===== config.mk =====
export PLATFORM = asap7
export DESIGN_NAME = inst_fetch_unit
export DESIGN_NICKNAME = d
export VERILOG_FILES = /design/src/rtl/inst_fetch_unit.sv
export SDC_FILE = /design/constraint.sdc
export NUM_CORES = 1
export LEC_CHECK = 0
export ABC_AREA = 1
export BUFFER_PORTS_ARGS = -buffer_cell BUFx2_ASAP7_75t_R
export CAP_MARGIN = 25
export CORE_MARGIN = 1.5
export CORE_UTILIZATION = 59
export CORNER = BC
export DETAILED_ROUTE_END_ITERATION = 12
export HOLD_SLACK_MARGIN = 15.0
export PLACE_DENSITY = 0.9
export SLEW_MARGIN = 20
export SYNTH_ARGS = -nofsm -noshare
export SYNTH_HDL_FRONTEND = slang
export SYNTH_SLANG_ARGS = --single-unit
export TNS_END_PERCENT = 20

===== constraint.sdc =====
# times in ps, capacitances in fF
create_clock -name clk -period 320 [get_ports clk]
set_input_delay 16 -clock clk [delete_from_list [all_inputs] [get_ports clk]]
set_output_delay 16 -clock clk [all_outputs]
set_load 3 [all_outputs]

===== src/rtl/inst_fetch_unit.sv =====
// inst_fetch_unit: sequential instruction fetch into a DEPTH-entry prefetch FIFO with redirect and halt.
module inst_fetch_unit #(
    parameter int unsigned DEPTH    = 4,
    parameter logic [31:0] RESET_PC = 32'd0
) (
    input  logic        clk,
    input  logic        rst_n,
    output logic [31:0] imem_addr,
    input  logic [31:0] imem_data,
    input  logic        redirect_valid,
    input  logic [31:0] redirect_pc,
    input  logic        halt,
    output logic        out_valid,
    input  logic        out_ready,
    output logic [31:0] out_inst,
    output logic [31:0] out_pc,
    output logic [4:0]  level
);
    localparam int PW = (DEPTH > 1) ? $clog2(DEPTH) : 1;
    logic [31:0]   fetch_pc;
    logic [PW-1:0] head, tail;
    logic [31:0]   mem_pc   [DEPTH];
    logic [31:0]   mem_inst [DEPTH];
    logic          pop, push;
    assign imem_addr = fetch_pc;
    assign out_valid = level != 5'd0;
    assign out_inst  = out_valid ? mem_inst[head] : 32'd0;
    assign out_pc    = out_valid ? mem_pc[head] : 32'd0;
    assign pop       = out_valid & out_ready & ~redirect_valid;
    assign push      = ~redirect_valid & ~halt & ((level < 5'(DEPTH)) | pop);
    always_ff @(posedge clk or negedge rst_n) begin
        if (!rst_n) begin
            fetch_pc <= RESET_PC;
            head     <= '0;
            tail     <= '0;
            level    <= '0;
        end else if (redirect_valid) begin
            fetch_pc <= redirect_pc;
            head     <= '0;
            tail     <= '0;
            level    <= '0;
        end else begin
            fetch_pc <= push ? fetch_pc + 32'd1 : fetch_pc;
            tail     <= push ? tail + PW'(1) : tail;
            head     <= pop ? head + PW'(1) : head;
            level    <= level + 5'(push) - 5'(pop);
        end
    end
    always_ff @(posedge clk) begin
        if (push) begin
            mem_pc[tail]   <= fetch_pc;
            mem_inst[tail] <= imem_data;
        end
    end
endmodule


Yosys cells after proc, flatten, opt, wreduce, memory -nomap -nowiden
Memories as Yosys holds them, arrays and structs flattened.
Cells that the tools add are included.
{"block": "word_totals", "ramBits": 256, "regBits": 41, "word_cells": 33, "out_inout_bits": 102, "mem_count": 2, "inputBits": 69}
{"block": "op_classes", "n_addsub": 5, "n_lt_le_gt_ge": 1, "reduce_logical": 3, "n_mux": 11, "n_bitwise": 7}
{"memory": "mem_inst", "words": 4, "word_bits": 32, "rd": 1, "rd_clocked_by_memory_dff": 0, "wr": 1, "line_no": "23", "source": "logic [31:0] mem_inst [DEPTH];"}
{"memory": "mem_pc", "words": 4, "word_bits": 32, "rd": 1, "rd_clocked_by_memory_dff": 0, "wr": 1, "line_no": "22", "source": "logic [31:0] mem_pc [DEPTH];"}
{"operator": "$mux W32", "n": 4}
{"operator": "$add A32 B1 Y32 const B", "n": 1}
{"operator": "$mux W2", "n": 4}
{"operator": "$add A5 B1 Y5", "n": 1}
{"operator": "$lt A5 B3 Y1 const B", "n": 1}
{"operator": "$mux W5", "n": 1}
{"operator": "$reduce_bool A5 Y1", "n": 1}
{"operator": "$sub A5 B1 Y5", "n": 1}
{"operator": "$add A2 B1 Y2 const B", "n": 2}
{"operator": "$and A1 B1 Y1", "n": 4}
{"operator": "$reduce_bool A2 Y1", "n": 2}
{"operator": "$mux W1", "n": 2}
{"operator": "$not A1 Y1", "n": 2}
{"operator": "$or A1 B1 Y1", "n": 1}

Logic depth before layout (Yosys ltp)
Gate-level depths: netlist of run 1.
{"block": "logic_depth", "depth_word": 8, "ltp_mapped": 11, "depth_no_buf": 10}

Worst setup path before layout of run 1
No wires, ideal clock.
{"block": "synth_path", "kind": "register to register", "startpoint": "register level[3]", "endpoint": "register level[4]", "required_ps": 305.1, "period_less_slack_ps": 231.5, "arrival_ps": 216.6, "path_slack_ps": 88.5, "path_buffers": 0, "stages_incl_launch_ff": 10, "setup_ps": 14.9, "cell_sequence": "DFFASRHQNx1 > NAND2x2 > OAI21x1 > NAND2x2 > INVx3 > NOR2x2 > OAI21x1 > FAx1 > OR4x1 > AND3x1"}
{"block": "synth_between", "elab_chain_cells": 8, "elab_cells_between_ends": 9, "cone_classes": "add/sub: 2; order compare: 1; mux: 1; bitwise: 4; reduce/logical: 1"}
{"element": "start, declared", "line_no": "17", "source": "output logic [4:0] level"}
{"element": "start signal, assigned", "line_no": "46", "source": "level <= level + 5'(push) - 5'(pop);"}
{"element": "parallel branches: the longest is 6 deep, another holds $lt A5 B3 Y1"}
{"element": "$sub A5 B1 Y5 (*)", "line_no": "46"}
{"element": "$mux W5 (*)", "line_no": "37", "source": "end else if (redirect_valid) begin"}
Every way passes the cells marked *.
A chain may end at the register's enable or synchronous reset.

Final worst setup path of run 1
{"block": "layout_path", "startpoint": "register head[0]", "endpoint": "output port out_inst[22]"}
{"block": "layout_between", "elab_chain_cells": 2}
{"element": "start, declared", "line_no": "21", "source": "logic [PW-1:0] head, tail;"}
{"element": "start signal, assigned", "line_no": "45", "source": "head <= pop ? head + PW'(1) : head;"}
{"element": "$mem_v2 Z4 W32"}
{"element": "$mux W32", "line_no": "27", "source": "assign out_inst = out_valid ? mem_inst[head] : 32'd0;"}
{"element": "end, declared", "line_no": "15", "source": "output logic [31:0] out_inst,"}
No other way between the ends.

==> out/metrics.yaml, run 1 <==
floorplanning:
  initial_core_util_pct: 59.9
  fp.coreArea_um2: 340
  die_x_um: 21.6
  rows: 68
  die_area_um2: 466
  pin_count: 171
  die_h_um: 21.6
global_route:
  grt-ovfl-total: 0
  grt_max_degree: 130
  grt_pass1_wl_um: 7780
  track_usage_pct: 12.7
  grt_pass1_vias: 15200
layout:
  syn2layout_area_growth_pct: 22.3
  multi_input_area_um2: 100
  drive_above_1_share_pct: 41.7
  antenna_cells: 0
  final_common_cell: "BUFx2"
  nFillCells: 1450
  seqCellArea_um2: 90.2
  layout_common_cells: "BUFx2, AO21x1, DFFHQNx1"
  finish.utilization_pct: 73.3
  final_net_count: 2094
  postLayoutCellArea_um2: 249
run_status:
  violations: "setup timing"
  status: "complete, but fails checks"
clocking:
  cts-buffers-inserted: 35
  h-tree-depth: 2
  ctsLongestPathBuffers: 3
  cts_root_buf: "BUFx4"
  worstSkewPairLatency_ps: 71
  clock_sinks: 297
  clkTransAtPathRegs_ps: 13
  cts_tree: "done"
logic_synthesis:
  synth_area_per_cell_um2: 0.135
  synth-warning-count: 1
  yosysUniqueCellTypes: 36
  seq_area_frac_synth_pct: 44.3
  yosys_register_bits: 297
  synthCells: 1511
  syn_area_um2: 204
critical_path:
  end_kind: "output port"
  crit_start: "head[0]"
  worstReg2RegStart: "level[2]"
  slowest_delay_ps: 50
  cp-start-kind: "register"
  cp_slowest_cell: "DFFASRHQNx1"
  critical_path_class: "register to output port"
  crit_fanout: 129
  crit_chain: "BUFx6f, AO21x1, AO21x1, AOI21x1, BUFx2"
  required_ps: 304
  crit_path_frequent_cell: "AO21x1"
  cp_data_arrival_time_ps: 306
sta:
  fin_ws_ps: -1.72
  max_slew.worst_pin.slew_ps: 205
  clock_skew_ps: 5.66
  fmax_mhz: 3110
  period_minus_slack_ps: 322
  slew-limit-headroom_pct: 35.9
  finalHoldViolCount: 0
  setup_viol: 5
  rsz0062_at_grt: "no"
  maxSlewViolCount: 0
  timing.final.crit_share_pct: 101
power:
  p_leak_nw: 146
  power_density_nw_per_um2: 30900
  ir_drop_mv: 9.98
drt:
  wl_per_cell_um: 2.29
  wirelength_um: 4990
  drt_iter0_drc: 349
  viasPerCell: 7.43
  detail-route-antenna-nets: 0
  drt_first_pass_iters: 4
  via_count: 16200
  route.detailed.drc: 0
worst_hold_path:
  hold_start: "redirect_pc[1]"
  worstHoldPathType: "input port to register"
placed_design:
  dp_hpwl_um: 2810
  place_congestion: 0.547
  dpl_cell_area_um2: 216
  io_buffers: 170
run:
  cap_violations: 0
[worst max-delay path, delay by kind of cell (launching register included)]
family	cells	cell delay, ps
AOI/OAI and AO/OA	3	65
buffers and inverters	2	66
DFF	1	50
[repair_timing]
action,in CTS,in global routing
setup buffers,0,3
setup endpoints to repair,0,9
hold endpoints to repair,207,0
gates resized for setup,0,0
hold buffers,346,0
[power by group]
group          switching, W  internal (W)  leakage [nW]
registers          0.000455       0.00250          40.9
clock network      0.000490      0.000601          6.60
logic               0.00178       0.00187          98.9
[final cells by class]
type / instances / area share [%]
clock inverters: 2 / 0.0468
clock buffers: 56 / 3.19
tie cells: 41 / 0.720
well taps: 136 / 1.59
flip-flops and latches: 297 / 36.2
inverters: 57 / 1.04
repair buffers: 552 / 16.9
multi-input cells: 1040 / 40.3
[state kept, by name, summed over array words and instances, names as in the netlist]
name and count:
head 2, imem_addr 32, level 5, mem_inst 128
mem_pc 128, tail 2
[final timing paths]
path | slack [ps] | depth (start not counted) | endpoint
setup / recovery | -2 | 5 | out_inst[22]
hold / removal | 18 | 7 | imem_addr[1]
setup reg to reg | 13 | 11 | imem_addr[19]
hold reg to reg | 45 | 2 | mem_inst[3][25]
max in group asynchronous | 256 | 6 | imem_addr[24]
min in group asynchronous | 21 | 6 | imem_addr[6]
[stage by stage]
step / total power [W] / hold WS (ps) / TNS, ps / cells / setup slack [ps]
final: 0.00769 / 18.3 / -4.43 / 2181 / -1.72
after global routing: 0.00791 / 15.8 / 0 / 2181 / 3.79
after CTS: 0.00762 / 15.3 / 0 / 2178 / 15.4
after detailed placement: 0.00637 / 30.0 / 0 / 1774 / 49.0
after global placement: 0.00632 / 29.8 / 0 / 1774 / 56.6
after floorplan: 0.00570 / -0.903 / 0 / 1551 / 88.5
[cells by family (layout without fill, tap and decap cells)]
family	after synthesis	in the layout	share of synthesized area [%]
flops	297	297	44.3
other cells	1	41	0.0215
fa+ha+maj	1	1	0.100
buf+inv	173	667	6.54
xor+xnor	12	12	0.944
simple gates	357	357	16.0
compound gates	670	670	32.2
[synthesized netlist by cell type]
cell | instances | share of area, %
INVx3 | 1 | 0.036
AND2x2 | 12 | 0.52
INVx2 | 2 | 0.057
XNOR2x2 | 1 | 0.079
DFFHQNx1 | 256 | 37
BUFx4f | 5 | 0.29
AO221x1 | 3 | 0.21
NAND3x1 | 4 | 0.31
AOI21x1 | 72 | 4.1
BUFx6f | 24 | 1.7
NOR3x1 | 4 | 0.31
AO22x1 | 16 | 1.0
BUFx2 | 63 | 2.3
NAND2x2 | 4 | 0.29
OA22x2 | 1 | 0.072
XOR2x2 | 11 | 0.87
OAI21x1 | 20 | 1.1
AO32x1 | 3 | 0.17
OAI22x1 | 1 | 0.072
OR3x1 | 1 | 0.043
NOR2x1 | 89 | 3.8
AND3x1 | 15 | 0.64
BUFx3 | 24 | 1.0
AO21x1 | 351 | 15
OA21x2 | 197 | 9.9
FAx1 | 1 | 0.10
AND4x1 | 2 | 0.10
AND2x4 | 1 | 0.072
NOR2x2 | 6 | 0.43
INVx1 | 54 | 1.2
TIEHIx1 | 1 | 0.021
DFFASRHQNx1 | 41 | 7.6
OR2x2 | 1 | 0.043
NAND2x1 | 216 | 9.3
OR4x1 | 2 | 0.10
AOI22x1 | 6 | 0.43
[layer usage]
layer	GRT usage [%]	wire [um]
M2	28.5	1630
M4	3.14	663
M7	0	0
M6	0	0
M3	27.2	2540
M5	2.56	152
Power figures use the tool's default switching activity.
==> inputs of run 2 (changes only) <==
CELL_PAD_IN_SITES_DETAIL_PLACEMENT = 2   (was unset)
CELL_PAD_IN_SITES_GLOBAL_PLACEMENT = 2   (was unset)
CORE_UTILIZATION = 40   (was 59)
PLACE_DENSITY = 0.91   (was 0.9)
==> run 2 against run 1 <==
The flow now finishes without violations. First-iteration DRC count down 4.3%. Routed wire length rose by 28%. Combinational power is 3% higher. Total power rose by 1.8%. Utilization is 24 points lower. Cell count is 0.50% higher. Sequential share of layout area shrank 0.10 points. Sequential power barely moved. Clock power is essentially flat. Die area grew 40%.
==> out/metrics.yaml, run 2 (same netlist as run 1, synthesis figures left out) <==
placed_design:
  dp_hpwl_um: 3450  # was 2810 um
  io_buffers: 170  # unchanged
  place_congestion: 0.532  # was 0.547
  dpl_cell_area_um2: 217  # was 216 um2
  pre_cts_ws_ps: 52.1  # was 49.0 ps
sta:
  max_slew.worst_pin.slew_ps: 207  # was 205 ps
  clock_skew_ps: 5.64  # was 5.66 ps
  slew-limit-headroom_pct: 35.3  # was 35.9%
  setup_viol: 0  # was 5
  fin_ws_ps: 0.285  # was -1.72 ps
  period_minus_slack_ps: 320  # was 322 ps
  fin_setup_tns_ps: 0  # was -4.43 ps
  fmax_mhz: 3130  # was 3110 MHz
  finalHoldViolCount: 0  # unchanged
  timing.final.crit_share_pct: 99.9  # was 101%
  maxSlewViolCount: 0  # unchanged
power:
  power_density_nw_per_um2: 31300  # was 30900 nW/um2
  clockPowerShare_pct: 14.3  # was 14.2%
  p_leak_nw: 148  # was 146 nW
  p_sw_share_pct: 36.2  # was 35.4%
  intPower_w: 0.00499  # was 0.00497 W
  pwr-share-seq_pct: 37.8  # was 38.4%
  p_comb_share_pct: 47.9  # was 47.4%
  ir_drop_mv: 9.05  # was 9.98 mV
  power.switching_w: 0.00284  # was 0.00273 W
floorplanning:
  die_area_um2: 654  # was 466 um2
  rows: 83  # was 68
  fp.coreArea_um2: 505  # was 340 um2
  die_x_um: 25.6  # was 21.6 um
  initial_core_util_pct: 40.4  # was 59.9%
  pin_count: 171  # unchanged
  die_h_um: 25.6  # was 21.6 um
critical_path:
  required_ps: 304  # about the same
  cp_slowest_cell: "DFFASRHQNx1"  # unchanged
  crit_start: "head[0]"  # unchanged
  end_kind: "output port"  # unchanged
  crit_fanout: 129  # unchanged
  rr_worst_depth: 10  # was 11
  crit_path_frequent_cell: "AO21x1"  # unchanged
  cp-start-kind: "register"  # unchanged
  cp_data_arrival_time_ps: 304  # was 306 ps
  crit_end: "out_inst[19]"  # was out_inst[22]
  worstReg2RegStart: "level[2]"  # unchanged
  critical_path_class: "register to output port"  # unchanged
  reg2reg_to: "imem_addr[19]"  # unchanged
  r2r_slack_ps: 13  # about the same
  crit_chain: "BUFx8, AO21x1, AO21x1, AOI21x1, BUFx2"  # was BUFx6f, AO21x1, AO21x1, AOI21x1, BUFx2
  slowest_delay_ps: 50  # about the same
worst_hold_path:
  worstHoldPathType: "input port to register"  # unchanged
clocking:
  worstSkewPairLatency_ps: 66  # was 71 ps
  cts_root_buf: "BUFx8"  # was BUFx4
  ctsLongestPathBuffers: 3  # unchanged
  cts-buffers-inserted: 18  # was 35
  h-tree-depth: 1  # was 2
  clkTransAtPathRegs_ps: 14  # was 13 ps
  clock_sinks: 297  # unchanged
  cts_tree: "done"  # unchanged
drt:
  drt_first_pass_iters: 4  # unchanged
  route.detailed.drc: 0  # unchanged
  wl_per_cell_um: 2.91  # was 2.29 um
  detail-route-antenna-nets: 0  # unchanged
  m3_length_um: 3450  # was 2540 um
  wl_m4_um: 453  # was 663 um
  drt_iter0_drc: 334  # was 349
  via_count: 16400  # was 16200
  wl_m2_um: 2320  # was 1630 um
  wirelength_um: 6370  # was 4990 um
  viasPerCell: 7.47  # was 7.43
layout:
  finish.utilization_pct: 49.5  # was 73.3%
  final_common_cell: "BUFx2"  # unchanged
  postLayoutCellArea_um2: 250  # was 249 um2
  final_net_count: 2084  # was 2094
  drive_above_1_share_pct: 41.2  # was 41.7%
  layout_common_cells: "BUFx2, AO21x1, DFFHQNx1"  # unchanged
  nFillCells: 3311  # was 1450
  syn2layout_area_growth_pct: 22.6  # was 22.3%
  antenna_cells: 0  # unchanged
global_route:
  track_usage_pct: 11.6  # was 12.7%
  grt-ovfl-total: 0  # unchanged
  grt_max_degree: 130  # unchanged
  grt_pass1_vias: 16200  # was 15200
  grt_pass1_wl_um: 9550  # was 7780 um
run:
  cap_violations: 0  # unchanged
run_status:
  status: "complete, no violations"  # was complete, but fails checks
run 2: worst min-delay path by stage:
stage	start	to	slack, ps	cells past startpoint
after floorplan	rst_n	head[0]	-0.9	0
after global placement	redirect_pc[12]	imem_addr[12]	30	2
after detailed placement	redirect_pc[9]	imem_addr[9]	31	3
after CTS	imem_data[17]	mem_inst[1][17]	15	6
after global routing	imem_data[17]	mem_inst[1][17]	16	6
final	imem_data[17]	mem_inst[1][17]	18	6
run 2: what timing repair did:
action | CTS | global route
hold endpoints to repair | 209 | 2
endpoints found under the setup margin | 0 | 24
setup buffers | 0 | 9
hold buffers | 337 | 1
gates resized for setup | 0 | 1
run 2: worst max-delay path, delay by kind of cell, from the launching register on:
| kind | cells | cell delay [ps] |
|---|---|---|
| buffers and inverters | 2 | 60 |
| AO/OA/AOI/OAI | 3 | 66 |
| flip-flops | 1 | 50 |
run 2: layout make-up:
class,count,area (um2),share of cell area (%)
clock buffers,29,6.91,2.77
tie cells,41,1.79,0.718
well taps,166,4.84,1.94
repair buffers,559,42.8,17.1
multi-input cells,1040,100,40.2
clock inverters,3,0.277,0.111
flip-flops and latches,297,90.2,36.1
inverters,57,2.60,1.04
run 2: routing by layer:
| metal | track usage, % | up-vias | part of all wire, % |
|---|---|---|---|
| M7 | 0 | - | 0 |
| M6 | 0 | 0 | 0 |
| M5 | 1.62 | 0 | 2.4 |
| M4 | 2.50 | 133 | 7.1 |
| M3 | 27.1 | 769 | 54 |
| M2 | 24.2 | 9404 | 36 |
| M1 | - | 6070 | - |
run 2: power by group through the flow:
stage               Combinational (W)  Clock [W]  Sequential, W
floorplan                     0.00276          0        0.00294
global placement              0.00341          0        0.00298
detailed placement            0.00346          0        0.00299
CTS                           0.00366    0.00112        0.00295
global route                  0.00393    0.00116        0.00300
finish                        0.00375    0.00112        0.00296
run 2: through the flow:
step,hold WS [ps],std cells,power (W)
4_1_cts,15.1,2182,0.00773
3_5_place_dp,30.7,1813,0.00646
5_1_grt,15.6,2192,0.00809
6_report,18.5,2192,0.00783
2_1_floorplan,-0.903,1551,0.00570
3_3_place_gp,30.2,1813,0.00639
==> inputs of run 3 (changes only) <==
CORE_UTILIZATION = 43   (was 40)
PLACE_DENSITY = 0.95   (was 0.91)
clock period = 375 ps   (was 320 ps; I/O delays follow)
==> run 3 against run 2 <==
Clock skew grew 0.86 ps. Critical path depth rose by 4. Critical endpoint is now mem_inst[1][9]. Sequential power decreased by 14%. Routed wire length grew 5.6%.
==> out/metrics.yaml, run 3 (same netlist as run 1, synthesis figures left out) <==
layout:
  syn2layout_area_growth_pct: 20.9  # was 22.6%
  multi_input_area_um2: 100  # unchanged
  final_cells: 2141  # was 2192
  drive_above_1_share_pct: 39.8  # was 41.2%
  seqCellArea_um2: 90.2  # unchanged
  nFillCells: 3085  # was 3311
  antenna_cells: 0  # unchanged
  final_common_cell: "BUFx2"  # unchanged
  layout_common_cells: "BUFx2, AO21x1, DFFHQNx1"  # unchanged
  final_net_count: 2041  # was 2084
drt:
  viasPerCell: 7.70  # was 7.47
  via_count: 16500  # was 16400
  drt_first_pass_iters: 4  # unchanged
  wl_m4_um: 497  # was 453 um
  detail-route-antenna-nets: 0  # unchanged
  route.detailed.drc: 0  # unchanged
  wl_m2_um: 2310  # was 2320 um
  m3_length_um: 3750  # was 3450 um
  drt_iter0_drc: 260  # was 334
  wl_per_cell_um: 3.14  # was 2.91 um
  wirelength_um: 6730  # was 6370 um
power:
  p_leak_nw: 145  # was 148 nW
  ir_drop_mv: 11.5  # was 9.05 mV
  clockPowerShare_pct: 15.0  # was 14.3%
  power_w: 0.00673  # was 0.00783 W
  power.switching_w: 0.00247  # was 0.00284 W
  intPower_w: 0.00426  # was 0.00499 W
  p_sw_share_pct: 36.7  # was 36.2%
  power_density_nw_per_um2: 27300  # was 31300 nW/um2
  pwr-share-seq_pct: 37.8  # about the same
  p_comb_share_pct: 47.2  # was 47.9%
critical_path:
  cp.depth: 9  # was 5
  cp_data_arrival_time_ps: 407  # was 304 ps
  crit_chain: "NAND2x2, OAI21x1, NAND2x2, NOR2x2, AND2x4, BUFx3, NOR2x1, AO21x1, BUFx2"  # was BUFx8, AO21x1, AO21x1, AOI21x1, BUFx2
  critical_path_class: "register to register"  # was register to output port
  required_ps: 432  # was 304 ps
  worst-path-buf-inv: 2  # unchanged
  r2r_slack_ps: 25  # was 13 ps
  crit_path_frequent_cell: "NAND2x2"  # was AO21x1
  rr_worst_depth: 9  # was 10
  crit_fanout: 52  # was 129
  cp-start-kind: "register"  # unchanged
  path_delay_family: "simple AND/OR/NAND/NOR gates"  # was compound AO/OA/AOI/OAI gates
  end_kind: "register"  # was output port
  cp_slowest_cell: "DFFASRHQNx1"  # unchanged
  slowest_delay_ps: 64  # was 50 ps
sta:
  clock_skew_ps: 6.51  # was 5.64 ps
  rsz0062_at_grt: "no"
  slew-limit-headroom_pct: 37.6  # was 35.3%
  finalHoldViolCount: 0  # unchanged
  timing.final.crit_share_pct: 93.4
  hold_ws_ps: 16.8  # was 18.5 ps
  maxSlewViolCount: 0  # unchanged
  fmax_mhz: 2860
  period_minus_slack_ps: 350
  max_slew.worst_pin.slew_ps: 200  # was 207 ps
  fin_ws_ps: 24.7  # was 0.285 ps
  setup_viol: 0  # unchanged
  fin_setup_tns_ps: 0  # unchanged
global_route:
  grt_pass1_wl_um: 10000  # was 9550 um
  track_usage_pct: 12.8  # was 11.6%
  grt_pass1_vias: 16400  # was 16200
  grt-ovfl-total: 0  # unchanged
  grt_max_degree: 130  # unchanged
floorplanning:
  die_h_um: 24.8  # was 25.6 um
  die_area_um2: 614  # was 654 um2
  fp.coreArea_um2: 469  # was 505 um2
  rows: 80  # was 83
  die_x_um: 24.8  # was 25.6 um
  initial_core_util_pct: 43.5  # was 40.4%
  pin_count: 171  # unchanged
clocking:
  cts_root_buf: "BUFx8"  # unchanged
  clock_sinks: 297  # unchanged
  clkTransAtPathRegs_ps: 22  # was 14 ps
  cts-buffers-inserted: 17  # was 18
  h-tree-depth: 1  # unchanged
  cts_tree: "done"  # unchanged
  post_cts_resize_count: 0  # unchanged
  ctsLongestPathBuffers: 3  # unchanged
  worstSkewPairLatency_ps: 66  # about the same
run_status:
  status: "complete, no violations"  # unchanged
placed_design:
  io_buffers: 170  # unchanged
  pre_cts_ws_ps: 57.7  # was 52.1 ps
  placedCellCount: 1802  # was 1813
  place_congestion: 0.530  # was 0.532
  dp_hpwl_um: 3400  # was 3450 um
run:
  cap_violations: 0  # unchanged
worst_hold_path:
  hold_path_depth: 6  # unchanged
  worstHoldPathType: "input port to register"  # unchanged
-- run 3: cell count changes in the layout (fill, tap and decap cells not counted), sizes merged --
cell | previous run | this run
BUF | 588 | 542
CKINVDC | 0 | 1
-- run 3: final timing paths --
kind / from / end
setup / recovery: level[2] / mem_inst[1][9]
hold / removal: imem_data[13] / mem_inst[0][13]
setup reg to reg: level[2] / mem_inst[1][9]
hold reg to reg: mem_pc[3][27] / mem_pc[3][27]
max in group asynchronous: rst_n / imem_addr[27]
min in group asynchronous: rst_n / imem_addr[0]
-- run 3: through the flow --
stage	cell area [um2]	util, %
after floorplan	206	-
after global placement	216	46.1
after detailed placement	216	46.1
after CTS	246	52.6
after global routing	246	52.6
final	246	52.6
-- run 3: timing repair --
action	in CTS	in global routing
endpoints found under the hold margin	205	0
setup buffers	0	0
hold buffers	310	0
-- run 3: worst reg2reg max path, stage by stage (launching register included) --
cell	delay (ps)
DFFASRHQNx1	64
NAND2x2	20
OAI21x1	20
NAND2x2	44
NOR2x2	33
AND2x4	44
BUFx3	70
NOR2x1	18
AO21x1	14
BUFx2	14
-- run 3: final cells by class --
cell class,instances,share of cell area (%)
clock buffer,25,2.96
clock inverter,4,0.219
inverter,57,1.05
multi-input combinational,1040,40.8
sequential,297,36.6
tap,160,1.89
tie,41,0.728
timing repair buffer,517,15.8
-- run 3: power by group through the flow --
stage	Clock, W	Combinational (W)	Sequential (W)
floorplan	0	0.00236	0.00251
global placement	0	0.00289	0.00254
detailed placement	0	0.00293	0.00256
CTS	0.00100	0.00311	0.00252
global route	0.00104	0.00331	0.00257
finish	0.00101	0.00318	0.00254
-- run 3: per-layer routing --
| metal | part of all wire [%] | global-route usage (%) |
|---|---|---|
| M2 | 34 | 25.8 |
| M3 | 56 | 30.6 |
| M4 | 7.4 | 2.68 |
| M5 | 2.6 | 2.34 |
| M6 | 0 | 0 |
| M7 | 0 | 0 |
